File: src/rtl/dmem_arbiter_if.sv
// rtl/dmem_arbiter_if.sv - two-requester data memory bus bundle with arbiter/requester modports
interface dmem_arbiter_if #(
  parameter int AW = 32,
  parameter int DW = 32
);
  logic          m0_req, m0_wren, m0_lock, m0_gnt, m0_rvalid;
  logic [AW-1:0] m0_addr;
  logic [DW-1:0] m0_wdata, m0_rdata;
  logic          m1_req, m1_wren, m1_lock, m1_gnt, m1_rvalid;
  logic [AW-1:0] m1_addr;
  logic [DW-1:0] m1_wdata, m1_rdata;
  logic          mem_wren;
  logic [AW-1:0] mem_addr;
  logic [DW-1:0] mem_wdata, mem_rdata;
  logic          cpu_stall;

  modport slave (
    input  m0_req, m0_wren, m0_lock, m0_addr, m0_wdata,
    output m0_gnt, m0_rvalid, m0_rdata,
    input  m1_req, m1_wren, m1_lock, m1_addr, m1_wdata,
    output m1_gnt, m1_rvalid, m1_rdata,
    output mem_wren, mem_addr, mem_wdata,
    input  mem_rdata,
    output cpu_stall
  );

  modport master (
    output m0_req, m0_wren, m0_lock, m0_addr, m0_wdata,
    input  m0_gnt, m0_rvalid, m0_rdata,
    output m1_req, m1_wren, m1_lock, m1_addr, m1_wdata,
    input  m1_gnt, m1_rvalid, m1_rdata,
    input  mem_wren, mem_addr, mem_wdata,
    output mem_rdata,
    input  cpu_stall
  );
endinterface

File: src/rtl/dmem_arbiter.sv
// rtl/dmem_arbiter.sv - round-robin/locking arbiter for the single-port data memory
// Optional DMEM_ARB_PRIO_EN: m0 always wins ties when no requester owns the bus.
module dmem_arbiter #(
  parameter int AW       = 32,
  parameter int DW       = 32,
  parameter int MAX_HOLD = 4
) (
  input  logic            clk,
  input  logic            reset,
  dmem_arbiter_if.slave   bus
);
  localparam logic [1:0] IDLE = 2'd0;
  localparam logic [1:0] OWN0 = 2'd1;
  localparam logic [1:0] OWN1 = 2'd2;
  localparam logic [3:0] HOLD_LIM = 4'(MAX_HOLD);

  logic [1:0]    owner_q, owner_d;
  logic [3:0]    hold_cnt_q, hold_cnt_d;
  logic          last_q, last_d;
  logic          rd_valid_q, rd_valid_d;
  logic          rd_who_q, rd_who_d;
  logic [AW-1:0] addr_q, addr_d;
  logic [DW-1:0] wdata_q, wdata_d;
  logic          win0, win1, forced, tie_m0;

  always_comb begin
`ifdef DMEM_ARB_PRIO_EN
    tie_m0 = 1'b1;
`else
    tie_m0 = last_q;
`endif
    forced = ((owner_q == OWN0) && bus.m1_req && (hold_cnt_q >= HOLD_LIM)) ||
             ((owner_q == OWN1) && bus.m0_req && (hold_cnt_q >= HOLD_LIM));
    win0 = 1'b0;
    win1 = 1'b0;
    // reset gates every grant so nothing reaches memory while held in reset
    if (reset) begin
      if (forced) begin
        win0 = (owner_q == OWN1);
        win1 = (owner_q == OWN0);
      end else if ((owner_q == OWN0) && bus.m0_req) begin
        win0 = 1'b1;
      end else if ((owner_q == OWN1) && bus.m1_req) begin
        win1 = 1'b1;
      end else if (bus.m0_req && bus.m1_req) begin
        win0 = tie_m0;
        win1 = !tie_m0;
      end else begin
        win0 = bus.m0_req;
        win1 = bus.m1_req;
      end
    end
  end

  always_comb begin
    owner_d    = owner_q;
    hold_cnt_d = hold_cnt_q;
    last_d     = last_q;
    addr_d     = addr_q;
    wdata_d    = wdata_q;
    rd_valid_d = 1'b0;
    rd_who_d   = 1'b0;
    if (win0 || win1) begin
      last_d     = win1;
      addr_d     = win1 ? bus.m1_addr  : bus.m0_addr;
      wdata_d    = win1 ? bus.m1_wdata : bus.m0_wdata;
      rd_valid_d = win1 ? !bus.m1_wren : !bus.m0_wren;
      rd_who_d   = win1;
      if ((win0 && owner_q == OWN0) || (win1 && owner_q == OWN1)) begin
        if (win1 ? bus.m1_lock : bus.m0_lock) begin
          hold_cnt_d = (hold_cnt_q == 4'hF) ? hold_cnt_q : hold_cnt_q + 4'd1;
        end else begin
          owner_d    = IDLE;
          hold_cnt_d = 4'd0;
        end
      end else if (win1 ? bus.m1_lock : bus.m0_lock) begin
        // the grant that takes ownership counts as the first held cycle
        owner_d    = win1 ? OWN1 : OWN0;
        hold_cnt_d = 4'd1;
      end else begin
        owner_d    = IDLE;
        hold_cnt_d = 4'd0;
      end
    end else if (owner_q != IDLE) begin
      owner_d    = IDLE;
      hold_cnt_d = 4'd0;
    end
  end

  always_ff @(posedge clk or negedge reset) begin
    if (!reset) begin
      owner_q    <= IDLE;
      hold_cnt_q <= 4'd0;
      last_q     <= 1'b1;
      rd_valid_q <= 1'b0;
      rd_who_q   <= 1'b0;
      addr_q     <= '0;
      wdata_q    <= '0;
    end else begin
      owner_q    <= owner_d;
      hold_cnt_q <= hold_cnt_d;
      last_q     <= last_d;
      rd_valid_q <= rd_valid_d;
      rd_who_q   <= rd_who_d;
      addr_q     <= addr_d;
      wdata_q    <= wdata_d;
    end
  end

  assign bus.m0_gnt    = win0;
  assign bus.m1_gnt    = win1;
  assign bus.mem_wren  = (win0 && bus.m0_wren) || (win1 && bus.m1_wren);
  assign bus.mem_addr  = (win0 || win1) ? addr_d  : addr_q;
  assign bus.mem_wdata = (win0 || win1) ? wdata_d : wdata_q;
  assign bus.m0_rvalid = rd_valid_q && !rd_who_q;
  assign bus.m1_rvalid = rd_valid_q && rd_who_q;
  assign bus.m0_rdata  = bus.m0_rvalid ? bus.mem_rdata : '0;
  assign bus.m1_rdata  = bus.m1_rvalid ? bus.mem_rdata : '0;
  assign bus.cpu_stall = bus.m0_req && !win0;
endmodule

File: src/flat_wrapper.sv
// flat-port wrapper written by rule: the top's interface ports become plain ports
module dmem_arbiter_flat 
#(
  parameter int AW       = 32,
  parameter int DW       = 32,
  parameter int MAX_HOLD = 4
)
  (clk, reset, bus_m0_req, bus_m0_wren, bus_m0_lock, bus_m0_addr, bus_m0_wdata, bus_m0_gnt, bus_m0_rvalid, bus_m0_rdata, bus_m1_req, bus_m1_wren, bus_m1_lock, bus_m1_addr, bus_m1_wdata, bus_m1_gnt, bus_m1_rvalid, bus_m1_rdata, bus_mem_wren, bus_mem_addr, bus_mem_wdata, bus_mem_rdata, bus_cpu_stall);
  dmem_arbiter_if #(.AW(AW), .DW(DW)) bus_i ();
  input  logic clk;
  input  logic reset;
  input wire logic [$bits(bus_i.m0_req)-1:0] bus_m0_req;
  input wire logic [$bits(bus_i.m0_wren)-1:0] bus_m0_wren;
  input wire logic [$bits(bus_i.m0_lock)-1:0] bus_m0_lock;
  input wire logic [$bits(bus_i.m0_addr)-1:0] bus_m0_addr;
  input wire logic [$bits(bus_i.m0_wdata)-1:0] bus_m0_wdata;
  output wire logic [$bits(bus_i.m0_gnt)-1:0] bus_m0_gnt;
  output wire logic [$bits(bus_i.m0_rvalid)-1:0] bus_m0_rvalid;
  output wire logic [$bits(bus_i.m0_rdata)-1:0] bus_m0_rdata;
  input wire logic [$bits(bus_i.m1_req)-1:0] bus_m1_req;
  input wire logic [$bits(bus_i.m1_wren)-1:0] bus_m1_wren;
  input wire logic [$bits(bus_i.m1_lock)-1:0] bus_m1_lock;
  input wire logic [$bits(bus_i.m1_addr)-1:0] bus_m1_addr;
  input wire logic [$bits(bus_i.m1_wdata)-1:0] bus_m1_wdata;
  output wire logic [$bits(bus_i.m1_gnt)-1:0] bus_m1_gnt;
  output wire logic [$bits(bus_i.m1_rvalid)-1:0] bus_m1_rvalid;
  output wire logic [$bits(bus_i.m1_rdata)-1:0] bus_m1_rdata;
  output wire logic [$bits(bus_i.mem_wren)-1:0] bus_mem_wren;
  output wire logic [$bits(bus_i.mem_addr)-1:0] bus_mem_addr;
  output wire logic [$bits(bus_i.mem_wdata)-1:0] bus_mem_wdata;
  input wire logic [$bits(bus_i.mem_rdata)-1:0] bus_mem_rdata;
  output wire logic [$bits(bus_i.cpu_stall)-1:0] bus_cpu_stall;
  assign bus_i.m0_req = bus_m0_req;
  assign bus_i.m0_wren = bus_m0_wren;
  assign bus_i.m0_lock = bus_m0_lock;
  assign bus_i.m0_addr = bus_m0_addr;
  assign bus_i.m0_wdata = bus_m0_wdata;
  assign bus_m0_gnt = bus_i.m0_gnt;
  assign bus_m0_rvalid = bus_i.m0_rvalid;
  assign bus_m0_rdata = bus_i.m0_rdata;
  assign bus_i.m1_req = bus_m1_req;
  assign bus_i.m1_wren = bus_m1_wren;
  assign bus_i.m1_lock = bus_m1_lock;
  assign bus_i.m1_addr = bus_m1_addr;
  assign bus_i.m1_wdata = bus_m1_wdata;
  assign bus_m1_gnt = bus_i.m1_gnt;
  assign bus_m1_rvalid = bus_i.m1_rvalid;
  assign bus_m1_rdata = bus_i.m1_rdata;
  assign bus_mem_wren = bus_i.mem_wren;
  assign bus_mem_addr = bus_i.mem_addr;
  assign bus_mem_wdata = bus_i.mem_wdata;
  assign bus_i.mem_rdata = bus_mem_rdata;
  assign bus_cpu_stall = bus_i.cpu_stall;
  dmem_arbiter #(.AW(AW), .DW(DW), .MAX_HOLD(MAX_HOLD)) u_core (.clk(clk), .reset(reset), .bus(bus_i));
endmodule
File: config.mk
export PLATFORM = asap7
export DESIGN_NAME = dmem_arbiter_flat
export DESIGN_NICKNAME = d
export VERILOG_FILES = /design/src/rtl/dmem_arbiter_if.sv /design/src/rtl/dmem_arbiter.sv /design/src/flat_wrapper.sv
export SDC_FILE = /design/constraint.sdc
export NUM_CORES = 1
export LEC_CHECK = 0
export ABC_AREA = 1
export BUFFER_PORTS_ARGS = -buffer_cell BUFx2_ASAP7_75t_R
export CAP_MARGIN = 25
export CELL_PAD_IN_SITES_DETAIL_PLACEMENT = 0
export CELL_PAD_IN_SITES_GLOBAL_PLACEMENT = 1
export CORE_MARGIN = 1
export CORE_UTILIZATION = 38
export CORNER = TC
export DETAILED_ROUTE_END_ITERATION = 10
export PLACE_DENSITY = 0.93
export SLEW_MARGIN = 30
export SYNTH_ARGS = -nofsm -noshare
export SYNTH_HDL_FRONTEND = slang
export SYNTH_SLANG_ARGS = --single-unit
File: constraint.sdc
# times in ps, capacitances in fF
create_clock -name clk -period 550 [get_ports clk]
set_input_delay 27.5 -clock clk [delete_from_list [all_inputs] [get_ports clk]]
set_output_delay 27.5 -clock clk [all_outputs]
set_load 2 [all_outputs]
==> results of run 1 <==
registers in the layout, summed over array words and instances, names as in the netlist:
name,flops
u_core.hold_cnt_q,4
u_core.owner_q,2
u_core.last_q,1
u_core.addr_q,32
u_core.rd_valid_q,1
u_core.wdata_q,32
u_core.rd_who_q,1
cell families (layout without fill, tap and decap cells):
| family | after synthesis | count (layout) |
|---|---|---|
| AO/OA/AOI/OAI | 151 | 151 |
| XOR/XNOR | 2 | 2 |
| buffers and inverters | 55 | 600 |
| flip-flops | 73 | 73 |
| other | 1 | 73 |
| AND/OR/NAND/NOR | 165 | 165 |
cells in the final DEF (no fill, tap or decap):
cell type / netlist / final
AND2x2: 38 / 38
AND3x1: 32 / 32
AOI21x1: 74 / 74
AOI22x1: 1 / 1
BUFx10: 0 / 3
BUFx2: 14 / 550
BUFx3: 14 / 10
BUFx4: 0 / 9
BUFx6f: 4 / 6
DFFASRHQNx1: 73 / 73
INVx1: 14 / 14
INVx2: 3 / 2
INVx3: 1 / 2
INVx4: 0 / 2
INVx6: 0 / 2
NAND2x1: 6 / 6
NAND2x2: 7 / 7
NAND3x1: 6 / 6
NOR2x1: 76 / 76
OA211x2: 1 / 1
OAI21x1: 11 / 11
OAI22x1: 64 / 64
TIEHIx1: 1 / 73
XOR2x2: 2 / 2
power by group:
group	total, W	internal (W)	leakage, nW	switching [W]
clock	0.000114	0.0000507	2.27	0.0000634
sequential	0.000211	0.000191	12.8	0.0000200
combinational	0.000307	0.000148	73.1	0.000159
total	0.000631	0.000389	88.2	0.000242
repair_timing:
item,4_1_cts,5_1_grt
setup buffers,0,4
endpoints found under the setup margin,0,56
hold endpoints to repair,95,83
hold buffers,183,65
synthesized netlist by cell type:
master | n | share of area [%]
NOR2x1 | 76 | 9.8
AOI21x1 | 74 | 13
DFFASRHQNx1 | 73 | 41
OAI22x1 | 64 | 14
AND2x2 | 38 | 4.9
AND3x1 | 32 | 4.1
BUFx2 | 14 | 1.5
BUFx3 | 14 | 1.8
INVx1 | 14 | 0.91
OAI21x1 | 11 | 1.9
NAND2x2 | 7 | 1.5
NAND2x1 | 6 | 0.78
NAND3x1 | 6 | 1.4
BUFx6f | 4 | 0.86
BUFx12f | 3 | 1.2
INVx2 | 3 | 0.26
BUFx4f | 2 | 0.35
XOR2x2 | 2 | 0.47
AOI22x1 | 1 | 0.22
INVx3 | 1 | 0.11
OA211x2 | 1 | 0.17
TIEHIx1 | 1 | 0.065
worst max-delay path by stage:
stage                        end  depth (start not counted)               from
2_1_floorplan  bus_mem_wdata[10]                         11  u_core.owner_q[0]
3_3_place_gp    bus_mem_addr[24]                         11  u_core.owner_q[0]
3_5_place_dp    bus_mem_addr[10]                         11  u_core.owner_q[0]
4_1_cts         bus_mem_addr[10]                         11  u_core.owner_q[0]
5_1_grt         bus_mem_addr[21]                         11  u_core.owner_q[1]
6_report        bus_mem_addr[21]                         11  u_core.owner_q[1]
per-layer routing:
layer	vias to the layer above	routed length, µm
M7	-	0
M6	0	0
M5	0	153
M4	173	294
M3	575	1098
M2	3718	733
M1	2694	-
stage by stage:
step	area [µm²]	util (%)	power (W)
final	113.5	64.58	0.0006312
after detailed placement	92.96	52.90	0.0004536
after global placement	92.96	52.90	0.0004522
after CTS	108.1	61.51	0.0006164
after floorplan	70.68	-	0.0003656
after global routing	113.5	64.58	0.0006510
worst max-delay path, cell delays in order, from the launching register on:
cell and delay [ps]:
DFFASRHQNx1 83, INVx2 25, NAND3x1 23, INVx1 15, OAI21x1 31, NAND2x2 23, NAND2x2 25, INVx3 29
BUFx10 42, AOI21x1 41, OAI22x1 23, BUFx2 28
final cells by class:
class                           instances  area [µm²]  area share (%)
Timing Repair Buffer                  566       41.98           36.99
Multi-Input combinational cell        318       35.11           30.94
Sequential cell                        73       27.67           24.38
Tie cell                               73       3.193           2.813
Tap cell                               98       2.858           2.518
Clock buffer                           12       1.400           1.233
Inverter                               18      0.8748          0.7708
Clock inverter                          4      0.4082          0.3597
==> results.json, run 1 <==
{
  "status": "complete, no violations",
  "place_inst": 892,
  "cts_resized": 0,
  "insertion_delay_ps": 64,
  "r2r_cells": 11,
  "grt_overflow": 0,
  "fmax_mhz": 1851,
  "tightest_slew_ps": 191.6,
  "maxCapViolations": 0,
  "worstHoldStart": "bus_m0_wdata[18]",
  "ys_seq_area_share_pct": 40.98,
  "pre_cts_ws_ps": 86.71,
  "die_y_um": 15.33,
  "use_m3_pct": 21.96,
  "htreeDepth": 3,
  "initial_core_util_pct": 38.43,
  "slew_viol_final": 0,
  "grt_max_degree": 75,
  "r2r_slack_ps": 104,
  "grt_util_m4_pct": 5.287,
  "hold_class": "in2reg",
  "root_buffer": "BUFx4",
  "min_period_ps": 540.1,
  "rows": 49,
  "routed_via_density": 6.162,
  "syn-cell-area_um2": 67.54,
  "cts_buffers": 9,
  "finalWirelength_um": 2280,
  "crit_path_max_fanout": 57,
  "netlist_instances": 447,
  "skew_ps": 3.326,
  "gp_congestion": 0.5711,
  "wire_per_inst_um": 1.962,
  "hold_depth": 4,
  "via_count": 7160,
  "start_kind": "flip-flop",
  "cts_tree": "done",
  "cts.clk_slew.worst_paths_ps": 26,
  "arrival_ps": 513,
  "powerDensity_nw_per_um2": 5561,
  "ant_nets": 0,
  "cts_buffer_depth": 2,
  "syn_to_final_growth_pct": 68.05,
  "grt_most_used_layer": "M3",
  "synth_area_per_cell_um2": 0.1511,
  "synth.distinct_cells": 22,
  "synth_compound_area_share_pct": 28.89,
  "final.setup.worst_slack_ps": 9.889,
  "finalCritPeriodShare_pct": 98.20,
  "max_slew_margin_pct": 40.11,
  "clkSinkCount": 73,
  "die_area_um2": 235.0,
  "first_global_vias": 6714,
  "leakagePower_nw": 88.23,
  "ir_drop_uv": 1746,
  "yosysWarnings": 1,
  "path_class": "reg2out",
  "finalSetupViolations": 0,
  "rr_endpoint": "u_core.addr_q[21]",
  "fin_cells": 1162,
  "cp-end-kind": "primary output",
  "finalHoldViolCount": 0,
  "drt_iter0_markers": 114,
  "yosys_register_bits": 73,
  "first_pass_iters": 3,
  "drive_above_1_share_pct": 59.59,
  "hold-worst-slack_ps": 0.7287,
  "synth-simple-area-share_pct": 22.63,
  "grt_usage_pct": 11.03,
  "drc": 0,
  "nFillCells": 865,
  "r2r_start": "u_core.owner_q[1]",
  "cp.required_ps": 523,
  "gr-usage-m2_pct": 21.72,
  "final_nets": 1227,
  "dp.final_hpwl_um": 1513,
  "io_buffers": 301,
  "synth_xor_area_share_pct": 0.4750,
  "fin_tns_setup_ps": 0,
  "min_to": "u_core.wdata_q[18]",
  "ios": 302,
  "yosys.area_share.adder_pct": 0,
  "grt_pass1_wl_um": 3289,
  "synth_comb_area_leader": "compound AO/OA/AOI/OAI gates",
  "core-area_um2": 175.7,
  "die_w_um": 15.33,
  "antenna_cells": 0
}
Power figures use the tool's default switching activity.
==> run 2, diff against run 1 <==
--- a/config.mk
+++ b/config.mk
@@ -15,4 +15,5 @@
 export CORNER = TC
 export DETAILED_ROUTE_END_ITERATION = 10
+export GPL_ROUTABILITY_DRIVEN = 0
 export PLACE_DENSITY = 0.93
 export SLEW_MARGIN = 30
==> constraint.sdc (replaced) <==
# times in ps, capacitances in fF
create_clock -name clk -period 550 [get_ports clk]
set_input_delay 110 -clock clk [delete_from_list [all_inputs] [get_ports clk]]
set_output_delay 110 -clock clk [all_outputs]
set_load 2 [all_outputs]
==> run 2 against run 1 <==
Net effect:
- hold slack better by 53 ps
- design area down 14%
- setup slack better by 16 ps
- maximum frequency up 3.1%
- sequential power about the same
- critical path type unchanged
- largest power group unchanged
==> results.json, run 2 (synthesis results as in run 1) <==
{
  "p_comb_share_pct": 44.1,
  "p_seq_share_pct": 37.0,
  "clkSinkCount": 73,
  "drive_above_1_share_pct": 49.04,
  "core-area_um2": 175.7,
  "die_y_um": 15.33,
  "htreeDepth": 3,
  "grt_overflow": 0,
  "fin_tns_setup_ps": 0,
  "crit_path_max_fanout": 47,
  "cp.required_ps": 440,
  "cts.clk_slew.worst_paths_ps": 25,
  "routed_via_density": 6.394,
  "layout_commonest_cell": "BUFx2",
  "dp.final_hpwl_um": 1550,
  "die_w_um": 15.33,
  "cts_tree": "done",
  "ios": 302,
  "finalCritPeriodShare_pct": 95.21,
  "m3_wirelength_um": 844,
  "cts_buffers": 9,
  "m2_length_um": 650,
  "rows": 49,
  "initial_core_util_pct": 38.43,
  "critPathLaunch": "u_core.owner_q[0]",
  "grt_pass1_wl_um": 2909,
  "cp-end-kind": "primary output",
  "drc": 0,
  "max_slew_margin_pct": 37.73,
  "finalSetupViolations": 0,
  "mostFrequentLayoutCells": "302 x BUFx2, 74 x AOI21x1, 73 x DFFASRHQNx1, 73 x TIEHIx1, 70 x NOR2x1",
  "start_kind": "flip-flop",
  "finalHoldViolCount": 0,
  "insertion_delay_ps": 63,
  "via_count": 5946,
  "antenna_cells": 0,
  "top_regs": "u_core.addr_q (32), u_core.wdata_q (32), u_core.hold_cnt_q (4)",
  "pre_cts_ws_ps": 34.50,
  "leakagePower_nw": 75.08,
  "grt_usage_pct": 9.814,
  "arrival_ps": 414,
  "finalWirelength_um": 1964,
  "status": "complete, no violations",
  "skew_ps": 3.837,
  "maxCapViolations": 0,
  "p_clk_share_pct": 18.9,
  "hold_class": "reg2reg",
  "final_nets": 996,
  "netSwitchingPower_w": 0.0002197,
  "final_cell_area_um2": 97.95,
  "die_area_um2": 235.0,
  "final.setup.worst_slack_ps": 26.34,
  "path_class": "reg2out",
  "grt_setup_unrepaired": "false",
  "drt_iter0_markers": 107,
  "ant_nets": 0,
  "dr_wl_m4_um": 294,
  "min_period_ps": 523.7,
  "worstHoldStart": "u_core.wdata_q[8]",
  "intPower_w": 0.0003480,
  "r2r_start": "u_core.owner_q[1]",
  "hold_buffers": 0,
  "first_global_vias": 5668,
  "ir_drop_uv": 1457,
  "tightest_slew_ps": 199.3,
  "dpl_cell_area_um2": 93.78,
  "cts_buffer_depth": 2,
  "syn_to_final_growth_pct": 45.03,
  "fmax_mhz": 1910,
  "powerDensity_nw_per_um2": 5796,
  "root_buffer": "BUFx4",
  "wire_per_inst_um": 2.112,
  "first_pass_iters": 4,
  "grt_max_degree": 74,
  "nFillCells": 960,
  "slew_viol_final": 0,
  "io_buffers": 301,
  "swShare_pct": 38.69
}
==> run 2: changes by cell type in the layout (fill, tap and decap cells not counted) <==
cell / previous run / this run
BUFx16f: 0 / 2
NOR2x1: 76 / 70
BUFx2: 550 / 302
NOR2x2: 0 / 6
INVx6: 2 / 1
BUFx3: 10 / 18
BUFx6f: 6 / 11
BUFx4f: 0 / 2
==> run 2: path summary, 6_finish.rpt <==
check | endpoint | slack, ps | cells past startpoint
setup / recovery | bus_mem_addr[28] | 26 | 11
hold / removal | u_core.wdata_q[8] | 54 | 1
setup reg to reg | u_core.hold_cnt_q[1] | 183 | 10
hold reg to reg | u_core.wdata_q[8] | 54 | 1
max in group asynchronous | u_core.rd_who_q | 374 | 4
min in group asynchronous | u_core.rd_valid_q | 66 | 2
==> run 2: layer usage <==
metal / vias to the layer above / GRT usage [%] / part of all wire [%]
M1: 2231 / - / -
M2: 3070 / 20.88 / 33
M3: 474 / 17.39 / 43
M4: 171 / 5.613 / 15
M5: 0 / 4.947 / 8.9
M6: 0 / 0 / 0
M7: - / 0 / 0
==> run 2: through the flow <==
step / util, % / power (W) / hold slack (ps) / cells
after detailed placement: 53.36 / 0.0004569 / 54.34 / 900
after global placement: 53.36 / 0.0004555 / 54.01 / 900
after global routing: 55.73 / 0.0005882 / 54.48 / 930
final: 55.73 / 0.0005677 / 53.71 / 930
after floorplan: - / 0.0003656 / 57.22 / 519
after CTS: 54.41 / 0.0005629 / 53.77 / 916
==> run 2: what timing repair did <==
| item | CTS | global route |
|---|---|---|
| endpoints found under the setup margin | 53 | 65 |
| gates resized for setup | 1 | 11 |
| setup buffers | 1 | 10 |
| pin swaps | 0 | 3 |
==> run 2: area by class of cell <==
cell class / instances / area (µm²) / share of cell area (%)
Multi-Input combinational cell: 318 / 35.46 / 36.20
Timing Repair Buffer: 335 / 26.20 / 26.75
Sequential cell: 73 / 27.67 / 28.25
Inverter: 18 / 0.8894 / 0.9080
Tie cell: 73 / 3.193 / 3.260
Tap cell: 98 / 2.858 / 2.918
Clock buffer: 12 / 1.400 / 1.429
Clock inverter: 3 / 0.2770 / 0.2828
==> run 2: worst max-delay path, cell delays in order, from the launching register on <==
cell and delay [ps]:
DFFASRHQNx1 62, BUFx6f 24, INVx3 10, NAND2x2 17
NOR2x1 15, OAI21x1 32, NAND2x2 23, NAND2x2 28
BUFx10 51, NOR2x1 26, OAI22x1 19, BUFx2 27
==> run 2: power groups by stage <==
stage | clock, W | combinational (W) | sequential, W
after global routing | 0.000114 | 0.000262 | 0.000212
after CTS | 0.000109 | 0.000244 | 0.000210
final | 0.000107 | 0.000250 | 0.000210
after detailed placement | 0 | 0.000243 | 0.000214
after floorplan | 0 | 0.000154 | 0.000212
after global placement | 0 | 0.000241 | 0.000214
==> run 3, diff against run 2 <==
Settings changed: MAX_ROUTING_LAYER set to M5.
==> run 3 against run 2 <==
Net effect:
- hold slack worse by 0.52 ps
- power shrank 0.32%
- critical path depth increased by 1
- via count grew 1.4%
- setup slack got worse by 20 ps
- design area down 0.60%
- cell count fell by 0.32%
==> results.json, run 3 (synthesis results as in run 1) <==
{
  "final_nets": 992,
  "critPathSlowestCell": "DFFASRHQNx1",
  "mostFrequentLayoutCells": "301 x BUFx2, 75 x NOR2x1, 74 x AOI21x1",
  "hold-worst-slack_ps": 53.19,
  "die_area_um2": 235.0,
  "fin_tns_setup_ps": 0,
  "finalWirelength_um": 1980,
  "crit_family": "buffers and inverters",
  "cp-end-kind": "primary output",
  "htreeDepth": 3,
  "routed_via_density": 6.506,
  "nFillCells": 981,
  "core-area_um2": 175.7,
  "cts_buffer_depth": 2,
  "multi_input_comb_area_um2": 35.17,
  "min_period_ps": 543.6,
  "ios": 302,
  "via_count": 6031,
  "use_m3_pct": 17.90,
  "finalHoldViolCount": 0,
  "skew_ps": 3.732,
  "r2r_cells": 14,
  "first_pass_iters": 3,
  "fin_util_pct": 55.40,
  "cts.clk_slew.worst_paths_ps": 28,
  "m3_wirelength_um": 861,
  "maxCapViolations": 0,
  "layout_commonest_cell": "BUFx2",
  "arrival_ps": 434,
  "rows": 49,
  "grt_setup_unrepaired": "true",
  "grt_usage_pct": 12.91,
  "antenna_cells": 0,
  "r2r_start": "u_core.owner_q[1]",
  "drc": 0,
  "dr_wl_m4_um": 275,
  "clkSinkCount": 73,
  "hold_class": "reg2reg",
  "grt_util_m4_pct": 5.219,
  "m2_length_um": 664,
  "gr-usage-m2_pct": 20.79,
  "initial_core_util_pct": 38.43,
  "rr_endpoint": "u_core.hold_cnt_q[3]",
  "tightest_slew_ps": 195.6,
  "cp_num_buf_inv": 5,
  "grt_max_degree": 75,
  "grt_overflow": 0,
  "slowest_delay_ps": 79,
  "dp.final_hpwl_um": 1549,
  "slew_viol_final": 0,
  "regArea_um2": 27.67,
  "die_w_um": 15.33,
  "min_to": "u_core.addr_q[9]",
  "worstHoldStart": "u_core.addr_q[9]",
  "first_global_vias": 5784,
  "max_slew_margin_pct": 38.88,
  "ant_nets": 0,
  "drt_iter0_markers": 116,
  "root_buffer": "BUFx4",
  "hold_depth": 1,
  "syn_to_final_growth_pct": 44.17,
  "finalSetupViolations": 0,
  "cp.required_ps": 440,
  "wire_per_inst_um": 2.136,
  "io_buffers": 301,
  "leakagePower_nw": 74.31,
  "insertion_delay_ps": 64,
  "crit_path_max_fanout": 37,
  "cts_tree": "done",
  "fmax_mhz": 1840,
  "die_y_um": 15.33,
  "path_class": "reg2out",
  "grt_pass1_wl_um": 2936,
  "ir_drop_uv": 1939,
  "crit_chain": "INVx2, BUFx3, NOR2x1, AOI21x1, NAND2x1, NAND2x2, NAND2x2, INVx3, BUFx10, AOI21x1, OAI22x1, BUFx2",
  "powerDensity_nw_per_um2": 5812,
  "cp_num_cells": 12,
  "finalCritPeriodShare_pct": 98.83,
  "grt_most_used_layer": "M2",
  "top_regs": "u_core.addr_q (32), u_core.wdata_q (32), u_core.hold_cnt_q (4)",
  "start_kind": "flip-flop",
  "drive_above_1_share_pct": 48.25,
  "cts_buffers": 9,
  "r2r_slack_ps": 158,
  "status": "complete, no violations"
}
[run 3: cell types whose count changed in the layout (fill, tap and decap cells not counted), moves of 2 or more]
| cell | previous run | this run |
|---|---|---|
| BUFx16f | 2 | 0 |
| BUFx3 | 18 | 14 |
| NOR2x1 | 70 | 75 |
| NOR2x2 | 6 | 1 |
[run 3: per-stage QoR]
step	area [µm²]	std cells	setup WS (ps)	power, W
3_3_place_gp	93.72	898	30.69	0.0004555
3_5_place_dp	93.72	898	24.95	0.0004576
6_report	97.37	927	6.425	0.0005659
5_1_grt	97.37	927	-3.282	0.0005865
4_1_cts	96.27	919	0.4314	0.0005675
2_1_floorplan	70.68	519	108.5	0.0003656
[run 3: worst register-to-register path, stage by stage (launching register included)]
cell         delay, ps
DFFASRHQNx1         81
INVx2               26
BUFx3               23
NOR2x1              16
AOI21x1             18
NAND2x1             16
NAND2x2             20
NAND2x2             19
BUFx6f              24
NAND2x2             23
BUFx3               42
NOR2x1              30
INVx1               16
AOI21x1             12
NOR2x1              11
[run 3: metal layers]
layer / vias up / share of wire [%]
M7: - / 0
M6: 0 / 0
M5: 0 / 9.0
M4: 162 / 14
M3: 462 / 43
M2: 3183 / 34
M1: 2224 / -
[run 3: worst max path at each step]
stage	to	slack, ps	from
after floorplan	bus_mem_wdata[10]	108	bus_m0_req
after global placement	bus_mem_addr[30]	31	bus_m1_req
after detailed placement	bus_mem_addr[28]	25	bus_m0_req
after CTS	bus_mem_wdata[20]	0.4	u_core.owner_q[1]
after global routing	bus_mem_addr[26]	-3	u_core.owner_q[1]
final	bus_mem_addr[24]	6	u_core.owner_q[1]
[run 3: report_power, final]
part	internal [W]	leakage (nW)	switching [W]
Combinational	0.000106	59.4	0.000141
Sequential	0.000190	12.8	0.0000193
Clock	0.0000437	2.12	0.0000650
[run 3: area by class of cell]
cell class	count	area share (%)
Tap cell	98	2.935
Clock buffer	10	1.153
Timing Repair Buffer	331	26.33
Clock inverter	6	0.8386
Inverter	18	0.9284
Tie cell	73	3.279
Sequential cell	73	28.42
Multi-Input combinational cell	318	36.12
[run 3: timing repair]
| action | 4_1_cts | 5_1_grt |
|---|---|---|
| resized for setup | 2 | 8 |
| pin swaps | 2 | 4 |
| hold buffers | 0 | 0 |
| setup buffers | 5 | 6 |
| setup endpoints to repair | 64 | 64 |
